### src/rtl/keypad_pkg.sv
// Shared types and sizes for the 4x4 keypad scan controller.
// Key codes are {column[1:0], row[1:0]}, which equals the snapshot bit index.
package keypad_pkg;

    localparam int KP_ROWS   = 4;
    localparam int KP_COLS   = 4;
    localparam int KP_CODE_W = 4;
    localparam int KP_KEYS   = KP_ROWS * KP_COLS;

    typedef enum logic [1:0] {
        IDLE,
        PRESS_DB,
        HELD,
        RELEASE_DB
    } kp_state_t;

    typedef enum logic [1:0] {
        NONE,
        SINGLE,
        MULTI
    } kp_class_t;

endpackage

### src/rtl/keypad_snapshot_eval.sv
// Classifies a full 16-bit keypad snapshot as NONE, SINGLE(code) or MULTI.
// Ghost patterns always involve at least two set bits, so they fall into MULTI.
module keypad_snapshot_eval
    import keypad_pkg::*;
(
    input  logic [KP_KEYS-1:0]   snapshot,
    output kp_class_t            key_class,
    output logic [KP_CODE_W-1:0] key_code
);

    logic [4:0] ones;

    always_comb begin
        ones     = '0;
        key_code = '0;
        for (int i = 0; i < KP_KEYS; i++) begin
            if (snapshot[i]) begin
                ones     = ones + 5'd1;
                key_code = KP_CODE_W'(i);
            end
        end
        if (ones == 5'd0) begin
            key_class = NONE;
        end else if (ones == 5'd1) begin
            key_class = SINGLE;
        end else begin
            key_class = MULTI;
        end
    end

endmodule

### src/rtl/keypad_scan_ctrl.sv
// Column-scanning keypad controller with whole-matrix debounce and a valid/ready key output.
// Define KEYPAD_AUTOREPEAT_EN to re-emit a held key every REPEAT_SCANS matching scans.
module keypad_scan_ctrl
    import keypad_pkg::*;
#(
    parameter int SCAN_DIV       = 1024,
    parameter int DEBOUNCE_SCANS = 4,
    parameter int REPEAT_SCANS   = 32
) (
    input  logic                 clk,
    input  logic                 rst,
    input  logic [KP_ROWS-1:0]   row_in,
    output logic [KP_COLS-1:0]   col_out,
    output logic [KP_CODE_W-1:0] key_code,
    output logic                 key_valid,
    input  logic                 key_ready,
    output logic                 key_held,
    output logic                 overrun
);

    localparam int               DIV_W    = (SCAN_DIV > 2) ? $clog2(SCAN_DIV) : 1;
    localparam logic [DIV_W-1:0] DIV_LAST = DIV_W'(SCAN_DIV - 1);
    localparam logic [3:0]       DB_LAST  = 4'(DEBOUNCE_SCANS);

    if (SCAN_DIV < 2 || DEBOUNCE_SCANS < 1 || DEBOUNCE_SCANS > 15 ||
        REPEAT_SCANS < 1 || REPEAT_SCANS > 255) begin : g_bad_cfg
        $error("keypad_scan_ctrl: parameter out of range");
    end

    logic [DIV_W-1:0]     div_cnt_q, div_cnt_d;
    logic [1:0]           col_idx_q, col_idx_d;
    logic [KP_COLS-1:0]   col_out_q, col_out_d;
    logic [KP_KEYS-1:0]   snap_q, snap_d;
    logic                 eval_q, eval_d;
    kp_state_t            state_q, state_d;
    logic [3:0]           count_q, count_d;
    logic [KP_CODE_W-1:0] cand_q, cand_d;
    logic [KP_CODE_W-1:0] key_code_q, key_code_d;
    logic                 key_valid_q, key_valid_d;
    logic                 key_held_q, key_held_d;
    logic                 overrun_q, overrun_d;

    kp_class_t            ev_class;
    logic [KP_CODE_W-1:0] ev_code;
    logic                 press_accept, rep_accept, accept, enter_held, handshake;

    keypad_snapshot_eval u_eval (
        .snapshot  (snap_q),
        .key_class (ev_class),
        .key_code  (ev_code)
    );

    // Rows are sampled on the last divider cycle of each column; the full matrix is judged one cycle after column 3.
    always_comb begin
        div_cnt_d = div_cnt_q + DIV_W'(1);
        col_idx_d = col_idx_q;
        snap_d    = snap_q;
        eval_d    = 1'b0;
        if (div_cnt_q == DIV_LAST) begin
            div_cnt_d = '0;
            col_idx_d = col_idx_q + 2'd1;
            snap_d[{col_idx_q, 2'b00} +: KP_ROWS] = row_in;
            eval_d    = (col_idx_q == 2'd3);
        end
        col_out_d = 4'b0001 << col_idx_d;
    end

    always_ff @(posedge clk or posedge rst) begin
        if (rst) begin
            div_cnt_q   <= '0;
            col_idx_q   <= '0;
            col_out_q   <= 4'b0001;
            snap_q      <= '0;
            eval_q      <= 1'b0;
            state_q     <= IDLE;
            count_q     <= '0;
            cand_q      <= '0;
            key_code_q  <= '0;
            key_valid_q <= 1'b0;
            key_held_q  <= 1'b0;
            overrun_q   <= 1'b0;
        end else begin
            div_cnt_q   <= div_cnt_d;
            col_idx_q   <= col_idx_d;
            col_out_q   <= col_out_d;
            snap_q      <= snap_d;
            eval_q      <= eval_d;
            state_q     <= state_d;
            count_q     <= count_d;
            cand_q      <= cand_d;
            key_code_q  <= key_code_d;
            key_valid_q <= key_valid_d;
            key_held_q  <= key_held_d;
            overrun_q   <= overrun_d;
        end
    end

    always_comb begin
        state_d      = state_q;
        count_d      = count_q;
        cand_d       = cand_q;
        press_accept = 1'b0;
        enter_held   = 1'b0;
        if (eval_q) begin
            case (state_q)
                IDLE: begin
                    if (ev_class == SINGLE) begin
                        cand_d  = ev_code;
                        count_d = 4'd1;
                        if (DB_LAST == 4'd1) begin
                            state_d      = HELD;
                            press_accept = 1'b1;
                            enter_held   = 1'b1;
                        end else begin
                            state_d = PRESS_DB;
                        end
                    end
                end
                PRESS_DB: begin
                    if (ev_class == SINGLE && ev_code == cand_q) begin
                        count_d = count_q + 4'd1;
                        if (count_d == DB_LAST) begin
                            state_d      = HELD;
                            press_accept = 1'b1;
                            enter_held   = 1'b1;
                        end
                    end else begin
                        state_d = IDLE;
                        count_d = '0;
                    end
                end
                HELD: begin
                    if (ev_class == NONE) begin
                        count_d = 4'd1;
                        state_d = (DB_LAST == 4'd1) ? IDLE : RELEASE_DB;
                    end
                end
                RELEASE_DB: begin
                    if (ev_class == NONE) begin
                        count_d = count_q + 4'd1;
                        if (count_d == DB_LAST) begin
                            state_d = IDLE;
                            count_d = '0;
                        end
                    end else begin
                        state_d = HELD;
                    end
                end
                default: state_d = IDLE;
            endcase
        end
    end

`ifdef KEYPAD_AUTOREPEAT_EN
    localparam logic [7:0] REP_LAST = 8'(REPEAT_SCANS);

    logic [7:0] rep_cnt_q, rep_cnt_d;

    // Only evaluations made while already HELD count, so a bounce through RELEASE_DB keeps the tally.
    always_comb begin
        rep_cnt_d  = rep_cnt_q;
        rep_accept = 1'b0;
        if (enter_held) begin
            rep_cnt_d = '0;
        end else if (eval_q && state_q == HELD && ev_class == SINGLE && ev_code == cand_q) begin
            rep_cnt_d = rep_cnt_q + 8'd1;
            if (rep_cnt_d == REP_LAST) begin
                rep_cnt_d  = '0;
                rep_accept = 1'b1;
            end
        end
    end

    always_ff @(posedge clk or posedge rst) begin
        if (rst) begin
            rep_cnt_q <= '0;
        end else begin
            rep_cnt_q <= rep_cnt_d;
        end
    end
`else
    assign rep_accept = 1'b0;
`endif

    assign accept = press_accept | rep_accept;

    // A handshake in the accept cycle frees the slot, so the new key loads instead of overrunning.
    always_comb begin
        handshake   = key_valid_q & key_ready;
        key_code_d  = key_code_q;
        key_valid_d = key_valid_q & ~handshake;
        overrun_d   = 1'b0;
        if (accept) begin
            if (!key_valid_q || handshake) begin
                key_code_d  = cand_d;
                key_valid_d = 1'b1;
            end else begin
                overrun_d = 1'b1;
            end
        end
        key_held_d = (state_d == HELD);
    end

    assign col_out   = col_out_q;
    assign key_code  = key_code_q;
    assign key_valid = key_valid_q;
    assign key_held  = key_held_q;
    assign overrun   = overrun_q;

endmodule

### config.mk
export PLATFORM = ihp-sg13g2
export DESIGN_NAME = keypad_scan_ctrl
export DESIGN_NICKNAME = d
export VERILOG_FILES = /design/src/rtl/keypad_pkg.sv /design/src/rtl/keypad_snapshot_eval.sv /design/src/rtl/keypad_scan_ctrl.sv
export SDC_FILE = /design/constraint.sdc
export NUM_CORES = 1
export LEC_CHECK = 0
export ABC_CLOCK_PERIOD_IN_PS = 5700
export BUFFER_PORTS_ARGS = -buffer_cell sg13g2_buf_2
export CAP_MARGIN = 10
export CORE_MARGIN = 22
export CORE_UTILIZATION = 35
export CTS_CLUSTER_DIAMETER = 100
export DETAILED_ROUTE_END_ITERATION = 10
export GPL_TIMING_DRIVEN = 0
export PLACE_DENSITY = 0.57
export SYNTH_ARGS = -nofsm -noshare
export SYNTH_HDL_FRONTEND = slang
export SYNTH_HIERARCHICAL = 1
export SYNTH_SLANG_ARGS = --single-unit
### constraint.sdc
create_clock -name clk -period 5.7 [get_ports clk]
set_clock_uncertainty 0.2 [all_clocks]
set_input_delay 1.14 -clock clk [delete_from_list [all_inputs] [get_ports clk]]
set_output_delay 1.14 -clock clk [all_outputs]
set_load 0.05 [all_outputs]
==> results.yml, run 1 <==
floorplan:
  die_h_um: 176.9
  fp.coreArea_mm2: 0.01703
  ios: 18
  die-area_mm2: 0.03130
  row_count: 34
  n_tap_cell: 0
  die_x_um: 176.9
  start_util_pct: 36.32
finish:
  antenna_cells: 0
  drive_gt1_share_pct: 11.46
  final_cell_mix: "dfrbpq_1, buf_1, inv_1"
  syn2layout_area_growth_pct: 8.069
  stdcell_count: 445
  final_area_mm2: 0.006682
  fin_nets: 448
  layout_commonest_cell: "dfrbpq_1"
clocking:
  clockBufferDepth: 2
  path_clk_slew_ns: 0.05
  insertion_delay_ns: 0.23
  cts_tree: "built"
  cts_resized: 0
  cts_buffers: 9
  postCtsSetupBuffers: 0
  cts-htree-levels: 3
  cts_sinks: 50
  hold_buffers: 0
  cts_root_buffer: "buf_4"
synth:
  synth.avg_cell_area_um2: 15.94
  synth_fp_nets: 395
  yosys_warnings: 4
  synth_cell_types: 36
  ys_seq_elements: 50
  seq_area_frac_synth_pct: 39.62
  synthCells: 388
  synth_area_mm2: 0.006183
critical_path:
  cp.buffers_inverters: 5
  worstPathMaxFanout: 8
  path_delay_family: "simple AND/OR/NAND/NOR gates"
  worstSetupEndpoint: "key_code[0]"
  r2r_cells: 19
  cp-startpoint: "snap_q[3]"
  r2r-end: "key_code[0]"
  cp_slowest_cell: "xnor2_1"
  cp.depth: 19
  cpMostUsedCell: "xnor2_1"
  startpoint_type: "register"
  critical_path.cell_chain: "buf_16, buf_1, xor2_1, xor2_1, xnor2_1, xnor2_1, buf_8, buf_1, a21oi_1, nor4_2, nand2_2, xnor2_1, nand3_1, nor4_2, inv_1, nor3_1, and2_1, nand4_1, mux2_1"
  required_ns: 5.62
  reg2reg_from: "snap_q[3]"
  slowest_delay_ns: 0.37
  cp-end-kind: "register"
  critPathKind: "reg2reg"
  ff2ff_setup_slack_ns: 1.68
  cp.arrival_ns: 3.93
global_routing:
  antenna_found_initial: 0
  grt_usage_pct: 4.607
  grt_pass1_wl_mm: 17.06
  globalRouteOverflowTotal: 0
  first_global_vias: 2886
  grt_max_degree: 9
sta:
  hold_viol: 0
  rsz0062_at_grt: "false"
  relSlewSlack_pct: 79.55
  min_period_over_period_pct: 70.48
  tns_ns: 0
  setup_viol: 0
  final_max_slew_viol_count: 0
  drv_fanout: 0
  fin_crit_ns: 4.017
  worstMarginPinSlew_ns: 0.5129
  clock.fmax_ghz: 0.2489
power:
  p_sw_share_pct: 13.76
  p_clk_share_pct: 22.8
  p_int_mw: 0.5328
  leakage_nw: 671.2
  peakVddDrop_mv: 0.6778
  switchingPower_mw: 0.08513
  cellPowerDensity_mw_per_mm2: 92.57
  p_seq_share_pct: 75.9
  p_comb_share_pct: 1.3
detailed_routing:
  first_pass_iters: 4
  first_iter_violations: 159
  drcViolationCount: 0
  vias: 2888
  wire_per_inst_um: 23.18
  wirelength_mm: 10.31
  ant_nets: 0
  vias_per_cell: 6.490
placed_design:
  placed_area_mm2: 0.006519
  place_inst: 430
  gp_congestion: 0.4854
  dp_hpwl_mm: 7.994
  port-buffer-count: 17
worst_hold_path:
  hold_path_class: "reg2reg"
outcome:
  status: "finished clean"
run:
  max-cap-violations: 0
## flip-flops by register name (all words and copies together), names as in the netlist, 2 cells and up
name,cells
col_idx_q,2
col_out,4
count_q,4
cand_q,4
div_cnt_q,10
state_q,2
key_code,4
snap_q,16
## worst register-to-register path: stages (launching register included)
cell	delay, ns
dfrbpq_1	0.23
buf_16	0.10
buf_1	0.16
xor2_1	0.20
xor2_1	0.26
xnor2_1	0.28
xnor2_1	0.38
buf_8	0.17
buf_1	0.15
a21oi_1	0.11
nor4_2	0.17
nand2_2	0.07
xnor2_1	0.08
nand3_1	0.14
nor4_2	0.25
inv_1	0.13
nor3_1	0.16
and2_1	0.16
nand4_1	0.31
mux2_1	0.21
## cells in the mapped netlist, drive strengths merged
cell | number | area share, %
o21ai | 20 | 2.9
dfrbpq | 50 | 40
buf | 20 | 4.5
nor2b | 5 | 0.73
or2 | 4 | 0.59
and3 | 2 | 0.41
nor4 | 12 | 2.6
xnor2 | 26 | 6.1
nor2 | 32 | 3.8
and4 | 6 | 1.5
or3 | 7 | 1.4
nand3 | 11 | 1.6
nand3b | 1 | 0.21
a22oi | 10 | 1.8
or4 | 7 | 1.8
xor2 | 12 | 2.8
a21o | 11 | 2.3
and2 | 5 | 0.73
nor3 | 14 | 2.3
mux2 | 30 | 8.8
a221oi | 5 | 1.2
a21oi | 20 | 2.9
inv | 27 | 2.4
nand2b | 8 | 1.2
nand2 | 30 | 3.6
nand4 | 13 | 2.3
## worst min-delay path by stage
stage	end	depth (start not counted)	startpoint
after CTS	div_cnt_q[9]	1	div_cnt_q[9]
after global routing	div_cnt_q[9]	1	div_cnt_q[9]
after floorplan	div_cnt_q[9]	1	div_cnt_q[9]
final	div_cnt_q[9]	1	div_cnt_q[9]
after detailed placement	div_cnt_q[9]	1	div_cnt_q[9]
after global placement	div_cnt_q[9]	1	div_cnt_q[9]
## cell type report
class | instances | area, um2
Fill cell | 1090 | 10340
Clock inverter | 6 | 32.66
Timing Repair Buffer | 42 | 335.7
Sequential cell | 50 | 2449
Clock buffer | 9 | 130.6
Inverter | 27 | 147.0
Buffer | 20 | 277.6
Multi-Input combinational cell | 291 | 3309
## kinds of logic after synthesis
group / count (synthesis) / synth area share (%)
simple gates: 157 / 24.71
buf+inv: 47 / 6.867
xor+xnor: 38 / 8.921
mux: 30 / 8.833
compound gates: 66 / 11.06
flops: 50 / 39.62
## metrics by stage
step	hold slack [ns]	setup slack [ns]	total power, mW	util (%)
floorplan	0.06050	2.614	0.4800	-
CTS	0.09445	1.702	0.6221	39.25
global placement	0.07827	2.149	0.4840	37.22
global route	0.1038	1.389	0.6345	39.25
detailed placement	0.07777	1.725	0.4848	38.29
finish	0.09015	1.683	0.6186	39.25
## power by group through the flow
stage | clock [mW] | combinational, mW | sequential, mW
6_report | 0.141 | 0.00834 | 0.469
5_1_grt | 0.157 | 0.00938 | 0.468
4_1_cts | 0.144 | 0.00863 | 0.469
3_5_place_dp | 0 | 0.00862 | 0.476
3_3_place_gp | 0 | 0.00703 | 0.477
2_1_floorplan | 0 | 0.00341 | 0.477
## metal layers
metal	track usage, %	vias to the layer above	wire length, um
Metal5	0	-	0
Metal4	0	0	201
Metal1	-	1517	-
Metal3	7.636	44	4779
Metal2	11.19	1327	5333
(Power assumes the default switching activity.)
==> run 2: changes to the inputs <==
--- a/config.mk
+++ b/config.mk
@@ -5,7 +5,7 @@
 export SDC_FILE = /design/constraint.sdc
 export NUM_CORES = 1
 export LEC_CHECK = 0
-export ABC_CLOCK_PERIOD_IN_PS = 5700
+export ABC_CLOCK_PERIOD_IN_PS = 3350
 export BUFFER_PORTS_ARGS = -buffer_cell sg13g2_buf_2
 export CAP_MARGIN = 10
 export CORE_MARGIN = 22
@@ -13,7 +13,7 @@
 export CTS_CLUSTER_DIAMETER = 100
 export DETAILED_ROUTE_END_ITERATION = 10
 export GPL_TIMING_DRIVEN = 0
-export PLACE_DENSITY = 0.57
+export PLACE_DENSITY = 0.59
 export SYNTH_ARGS = -nofsm -noshare
 export SYNTH_HDL_FRONTEND = slang
 export SYNTH_HIERARCHICAL = 1
==> constraint.sdc (replaced) <==
create_clock -name clk -period 3.35 [get_ports clk]
set_clock_uncertainty 0.2 [all_clocks]
set_input_delay 0.67 -clock clk [delete_from_list [all_inputs] [get_ports clk]]
set_output_delay 0.67 -clock clk [all_outputs]
set_load 0.05 [all_outputs]
==> run 2 against run 1 <==
  * Via count increased by 2.6%
  * Design area increased by 3.3%
  * Core utilization increased by 1.3 points
==> results.yml, run 2 (synthesized netlist as in run 1, its figures left out) <==
floorplan:
  die-area_mm2: 0.03130
  ios: 18
  n_tap_cell: 0
  start_util_pct: 36.32
  row_count: 34
  die_h_um: 176.9
  fp.coreArea_mm2: 0.01703
  die_x_um: 176.9
global_routing:
  antenna_found_initial: 0
  globalRouteOverflowTotal: 0
  grt_max_degree: 9
  first_global_vias: 2930
  grt_pass1_wl_mm: 17.86
  grt_usage_pct: 4.756
run:
  max-cap-violations: 0
critical_path:
  worstPathMaxFanout: 8
  path_delay_family: "buffers and inverters"
  cp.arrival_ns: 3.03
  startpoint_type: "register"
  cp_slowest_cell: "a221oi_1"
  slowest_delay_ns: 0.21
  cp.buffers_inverters: 8
  cpMostUsedCell: "buf_2"
  required_ns: 3.25
  critical_path.cell_chain: "buf_4, buf_2, buf_2, buf_4, xor2_1, xnor2_1, buf_1, nor3_1, nor2_1, a221oi_1, buf_8, mux2_1, nand3_1, nand2_1, nor4_2, buf_2, xor2_1, a22oi_1, buf_2, nor4_1, a21oi_1, o21ai_1"
  cp-end-kind: "register"
  critPathKind: "reg2reg"
sta:
  min_period_over_period_pct: 93.46
  final_max_slew_viol_count: 0
  setup_viol: 0
  fin_crit_ns: 3.131
  relSlewSlack_pct: 79.38
  worstMarginPinSlew_ns: 0.5171
  drv_fanout: 0
  clock.fmax_ghz: 0.3194
  whs_ns: 0.08628
  hold_viol: 0
placed_design:
  dp_hpwl_mm: 8.385
  place_inst: 431
  port-buffer-count: 17
  gp_congestion: 0.4796
clocking:
  hold_buffers: 0
  cts_root_buffer: "buf_4"
  cts_buffers: 9
  cts_sinks: 50
  clockBufferDepth: 2
  path_clk_slew_ns: 0.05
  insertion_delay_ns: 0.23
  cts_tree: "built"
  cts-htree-levels: 3
detailed_routing:
  vias_per_cell: 6.425
  wl_metal3_mm: 4.633
  wire_per_inst_um: 23.86
  wirelength_mm: 11.00
  vias: 2962
  first_iter_violations: 199
  wl_metal2_mm: 6.139
  wl_metal4_um: 227
  first_pass_iters: 4
  top_layer: "Metal4"
  drcViolationCount: 0
  ant_nets: 0
finish:
  largest_register: "snap_q"
  reg_top3: "snap_q (16), div_cnt_q (10)"
  drive_gt1_share_pct: 16.27
  stdcell_count: 461
  antenna_cells: 0
  layout_commonest_cell: "dfrbpq_1"
  utilization_pct: 40.56
  final_cell_mix: "dfrbpq_1, buf_1, inv_1, nor2_1, buf_2"
  n_fill_cell: 1082
  largest_register_ffs: 16
  fin_nets: 464
  syn2layout_area_growth_pct: 11.68
power:
  leakage_nw: 661.1
  peakVddDrop_mv: 2.359
  cellPowerDensity_mw_per_mm2: 152.2
worst_hold_path:
  hold_path_class: "reg2reg"
outcome:
  status: "finished clean"
==> run 2: worst reg2reg max path, delay by kind of cell, from the launching register on <==
family / cells / stage delay (ns)
simple gates: 6 / 0.62
flops: 1 / 0.19
compound gates: 4 / 0.45
xor+xnor: 3 / 0.44
mux: 1 / 0.16
buf+inv: 8 / 0.96
==> run 2: power breakdown <==
group	switching (mW)	internal, mW
Combinational	0.0106	0.00360
Sequential	0.0000000000000000150	0.799
Clock	0.133	0.105
==> run 2: layer usage <==
metal / vias up / GRT usage, %
Metal1: 1556 / -
Metal2: 1356 / 12.31
Metal3: 50 / 7.301
Metal4: 0 / 0
Metal5: - / 0
==> run 2: repair_timing <==
action / CTS / global route
resized for setup: 3 / 19
pin swaps: 6 / 8
endpoints found under the setup margin: 17 / 17
setup buffers: 7 / 9
==> run 2: final timing paths <==
path                                end  slack (ns)    startpoint  cells after the start
max in group asynchronous        eval_q        1.55           rst                      6
min reg2reg                div_cnt_q[9]        0.09  div_cnt_q[9]                      1
min in group asynchronous    state_q[1]        0.67           rst                      3
min                        div_cnt_q[9]        0.09  div_cnt_q[9]                      1
max                          count_q[2]        0.22     snap_q[2]                     22
max reg2reg                  count_q[2]        0.22     snap_q[2]                     22
==> run 2: stage by stage <==
step	total power [mW]	worst slack (ns)	area (um2)	setup TNS [ns]
detailed placement	0.8251	-0.6709	6526	-7.081
floorplan	0.8166	0.2639	6183	0
global placement	0.8230	-0.2648	6338	-1.047
CTS	1.058	0.004271	6768	0
global route	1.080	-0.01820	6906	-0.03366
finish	1.051	0.2192	6906	0
==> run 2: final cells by class <==
cell class              instances  area [um2]  area share [%]
clock buffers                   9       130.6           1.892
inverters                      27       148.8           2.154
flip-flops and latches         50        2453           35.52
multi-input cells             291        3340           48.37
clock inverters                 6       32.66          0.4729
repair buffers                 59       526.2           7.620
plain buffers                  19       274.0           3.967
==> run 3: changes to the inputs <==
--- a/config.mk
+++ b/config.mk
@@ -8,6 +8,7 @@
 export ABC_CLOCK_PERIOD_IN_PS = 3350
 export BUFFER_PORTS_ARGS = -buffer_cell sg13g2_buf_2
 export CAP_MARGIN = 10
+export CORE_ASPECT_RATIO = 0.8
 export CORE_MARGIN = 22
 export CORE_UTILIZATION = 35
 export CTS_CLUSTER_DIAMETER = 100
==> run 3 against run 2 <==
  * First-iteration DRC count decreased by 39%
  * Design area grew 1.7%
  * Maximum frequency decreased by 1.6%
  * Die area rose by 0.24%
  * Flip-flop and latch count did not move
  * Hold slack got worse by 0.00097 ns
  * Combinational power is essentially flat
  * Critical path type unchanged
  * Largest power group unchanged
==> results.yml, run 3 (synthesized netlist as in run 1, its figures left out) <==
finish:
  reg_top3: "snap_q (16), div_cnt_q (10)"
  syn2layout_area_growth_pct: 13.62
  fin_nets: 469
  layout_commonest_cell: "dfrbpq_1"
  final_cell_mix: "dfrbpq_1, buf_1, inv_1"
  n_fill_cell: 1054
  antenna_cells: 0
  largest_register_ffs: 16
  final_area_mm2: 0.007025
  utilization_pct: 40.42
  drive_gt1_share_pct: 16.09
  largest_register: "snap_q"
  stdcell_count: 466
global_routing:
  grt_max_degree: 9
  antenna_found_initial: 0
  first_global_vias: 3003
  grt_usage_pct: 4.736
  grt_pass1_wl_mm: 17.77
  globalRouteOverflowTotal: 0
detailed_routing:
  ant_nets: 0
  vias: 3046
  wirelength_mm: 11.10
  first_iter_violations: 122
  drcViolationCount: 0
  first_pass_iters: 4
  wire_per_inst_um: 23.81
  vias_per_cell: 6.536
worst_hold_path:
  hold_path_class: "reg2reg"
clocking:
  clockBufferDepth: 2
  insertion_delay_ns: 0.17
  cts_sinks: 50
  cts_buffers: 9
  path_clk_slew_ns: 0.03
  cts_root_buffer: "buf_8"
  cts_tree: "built"
  cts-htree-levels: 3
sta:
  finalWorstSetupSlack_ns: 0.1693
  final_max_slew_viol_count: 0
  worstMarginPinSlew_ns: 0.5693
  drv_fanout: 0
  tns_ns: 0
  min_period_over_period_pct: 94.95
  fin_crit_ns: 3.181
  clock.fmax_ghz: 0.3144
  relSlewSlack_pct: 77.30
  whs_ns: 0.08532
  setup_viol: 0
  hold_viol: 0
placed_design:
  place_inst: 431
  gp_congestion: 0.4827
  dp_slack_ns: -0.6936
  dp_hpwl_mm: 8.265
  placed_area_mm2: 0.006526
  port-buffer-count: 17
critical_path:
  critical_path.cell_chain: "buf_16, buf_4, xor2_1, xor2_1, buf_1, buf_1, xnor2_1, buf_1, nor3_1, nor2_1, a221oi_1, buf_8, mux2_1, nand3_1, nand2_1, or3_1, nor3_2, and2_2, nand4_1, buf_4, mux2_1"
  cpMostUsedCell: "buf_1"
  critPathKind: "reg2reg"
  startpoint_type: "register"
  r2r_cells: 21
  worstSetupEndpoint: "key_code[3]"
  cp.arrival_ns: 3.04
  cp-startpoint: "snap_q[3]"
  worstPathMaxFanout: 8
  required_ns: 3.20
  reg2reg_from: "snap_q[3]"
  cp-end-kind: "register"
  r2r-end: "key_code[3]"
  slowest_delay_ns: 0.23
  ff2ff_setup_slack_ns: 0.17
  cp_slowest_cell: "or3_1"
power:
  cellPowerDensity_mw_per_mm2: 166.3
  leakage_nw: 688.5
  power.total_mw: 1.168
  peakVddDrop_mv: 2.618
floorplan:
  fp.coreArea_mm2: 0.01738
  start_util_pct: 35.58
  row_count: 31
  die_x_um: 192.6
  die_h_um: 162.9
  ios: 18
  die-area_mm2: 0.03137
  n_tap_cell: 0
outcome:
  status: "finished clean"
run:
  max-cap-violations: 0
[run 3: how the worst min path moves through the flow]
stage | endpoint | slack, ns | start | cells after the start
2_1_floorplan | div_cnt_q[9] | 0.06 | div_cnt_q[9] | 1
3_3_place_gp | div_cnt_q[9] | 0.08 | div_cnt_q[9] | 1
3_5_place_dp | div_cnt_q[9] | 0.08 | div_cnt_q[9] | 1
4_1_cts | div_cnt_q[9] | 0.09 | div_cnt_q[9] | 1
5_1_grt | div_cnt_q[9] | 0.11 | div_cnt_q[9] | 1
6_report | div_cnt_q[9] | 0.09 | div_cnt_q[9] | 1
[run 3: per-layer routing]
layer | GRT usage, % | wire length, um
Metal2 | 11.49 | 5663
Metal3 | 7.777 | 5017
Metal5 | 0 | 0
Metal4 | 0.1011 | 415
[run 3: layout make-up]
cell class / count / area [um2] / share of cell area (%)
clock inverter: 6 / 32.66 / 0.4649
buffer: 20 / 279.4 / 3.977
sequential: 50 / 2453 / 34.92
inverter: 27 / 148.8 / 2.118
clock buffer: 9 / 212.3 / 3.022
multi-input combinational: 291 / 3366 / 47.91
timing repair buffer: 63 / 533.4 / 7.593
[run 3: what timing repair did]
| item | 4_1_cts | 5_1_grt |
|---|---|---|
| setup buffers | 9 | 11 |
| resized for setup | 3 | 21 |
| pin swaps | 7 | 7 |
| hold buffers | 0 | 0 |
| endpoints found under the setup margin | 17 | 17 |
[run 3: where the power goes]
part	total, mW	internal (mW)	switching, mW
clock network	0.352	0.203	0.148
logic	0.0141	0.00360	0.0104
registers	0.803	0.803	0.0000000000000000163
total	1.17	1.01	0.158
[run 3: worst max-delay path: cells and delay by family, from the launching register on]
family                    cells  cell delay [ns]
DFF                           1             0.21
and+or+nand+nor               8             0.95
AOI/OAI and AO/OA             1             0.20
buffers and inverters         7             0.72
xor gates and xnor gates      3             0.47
muxes                         2             0.30
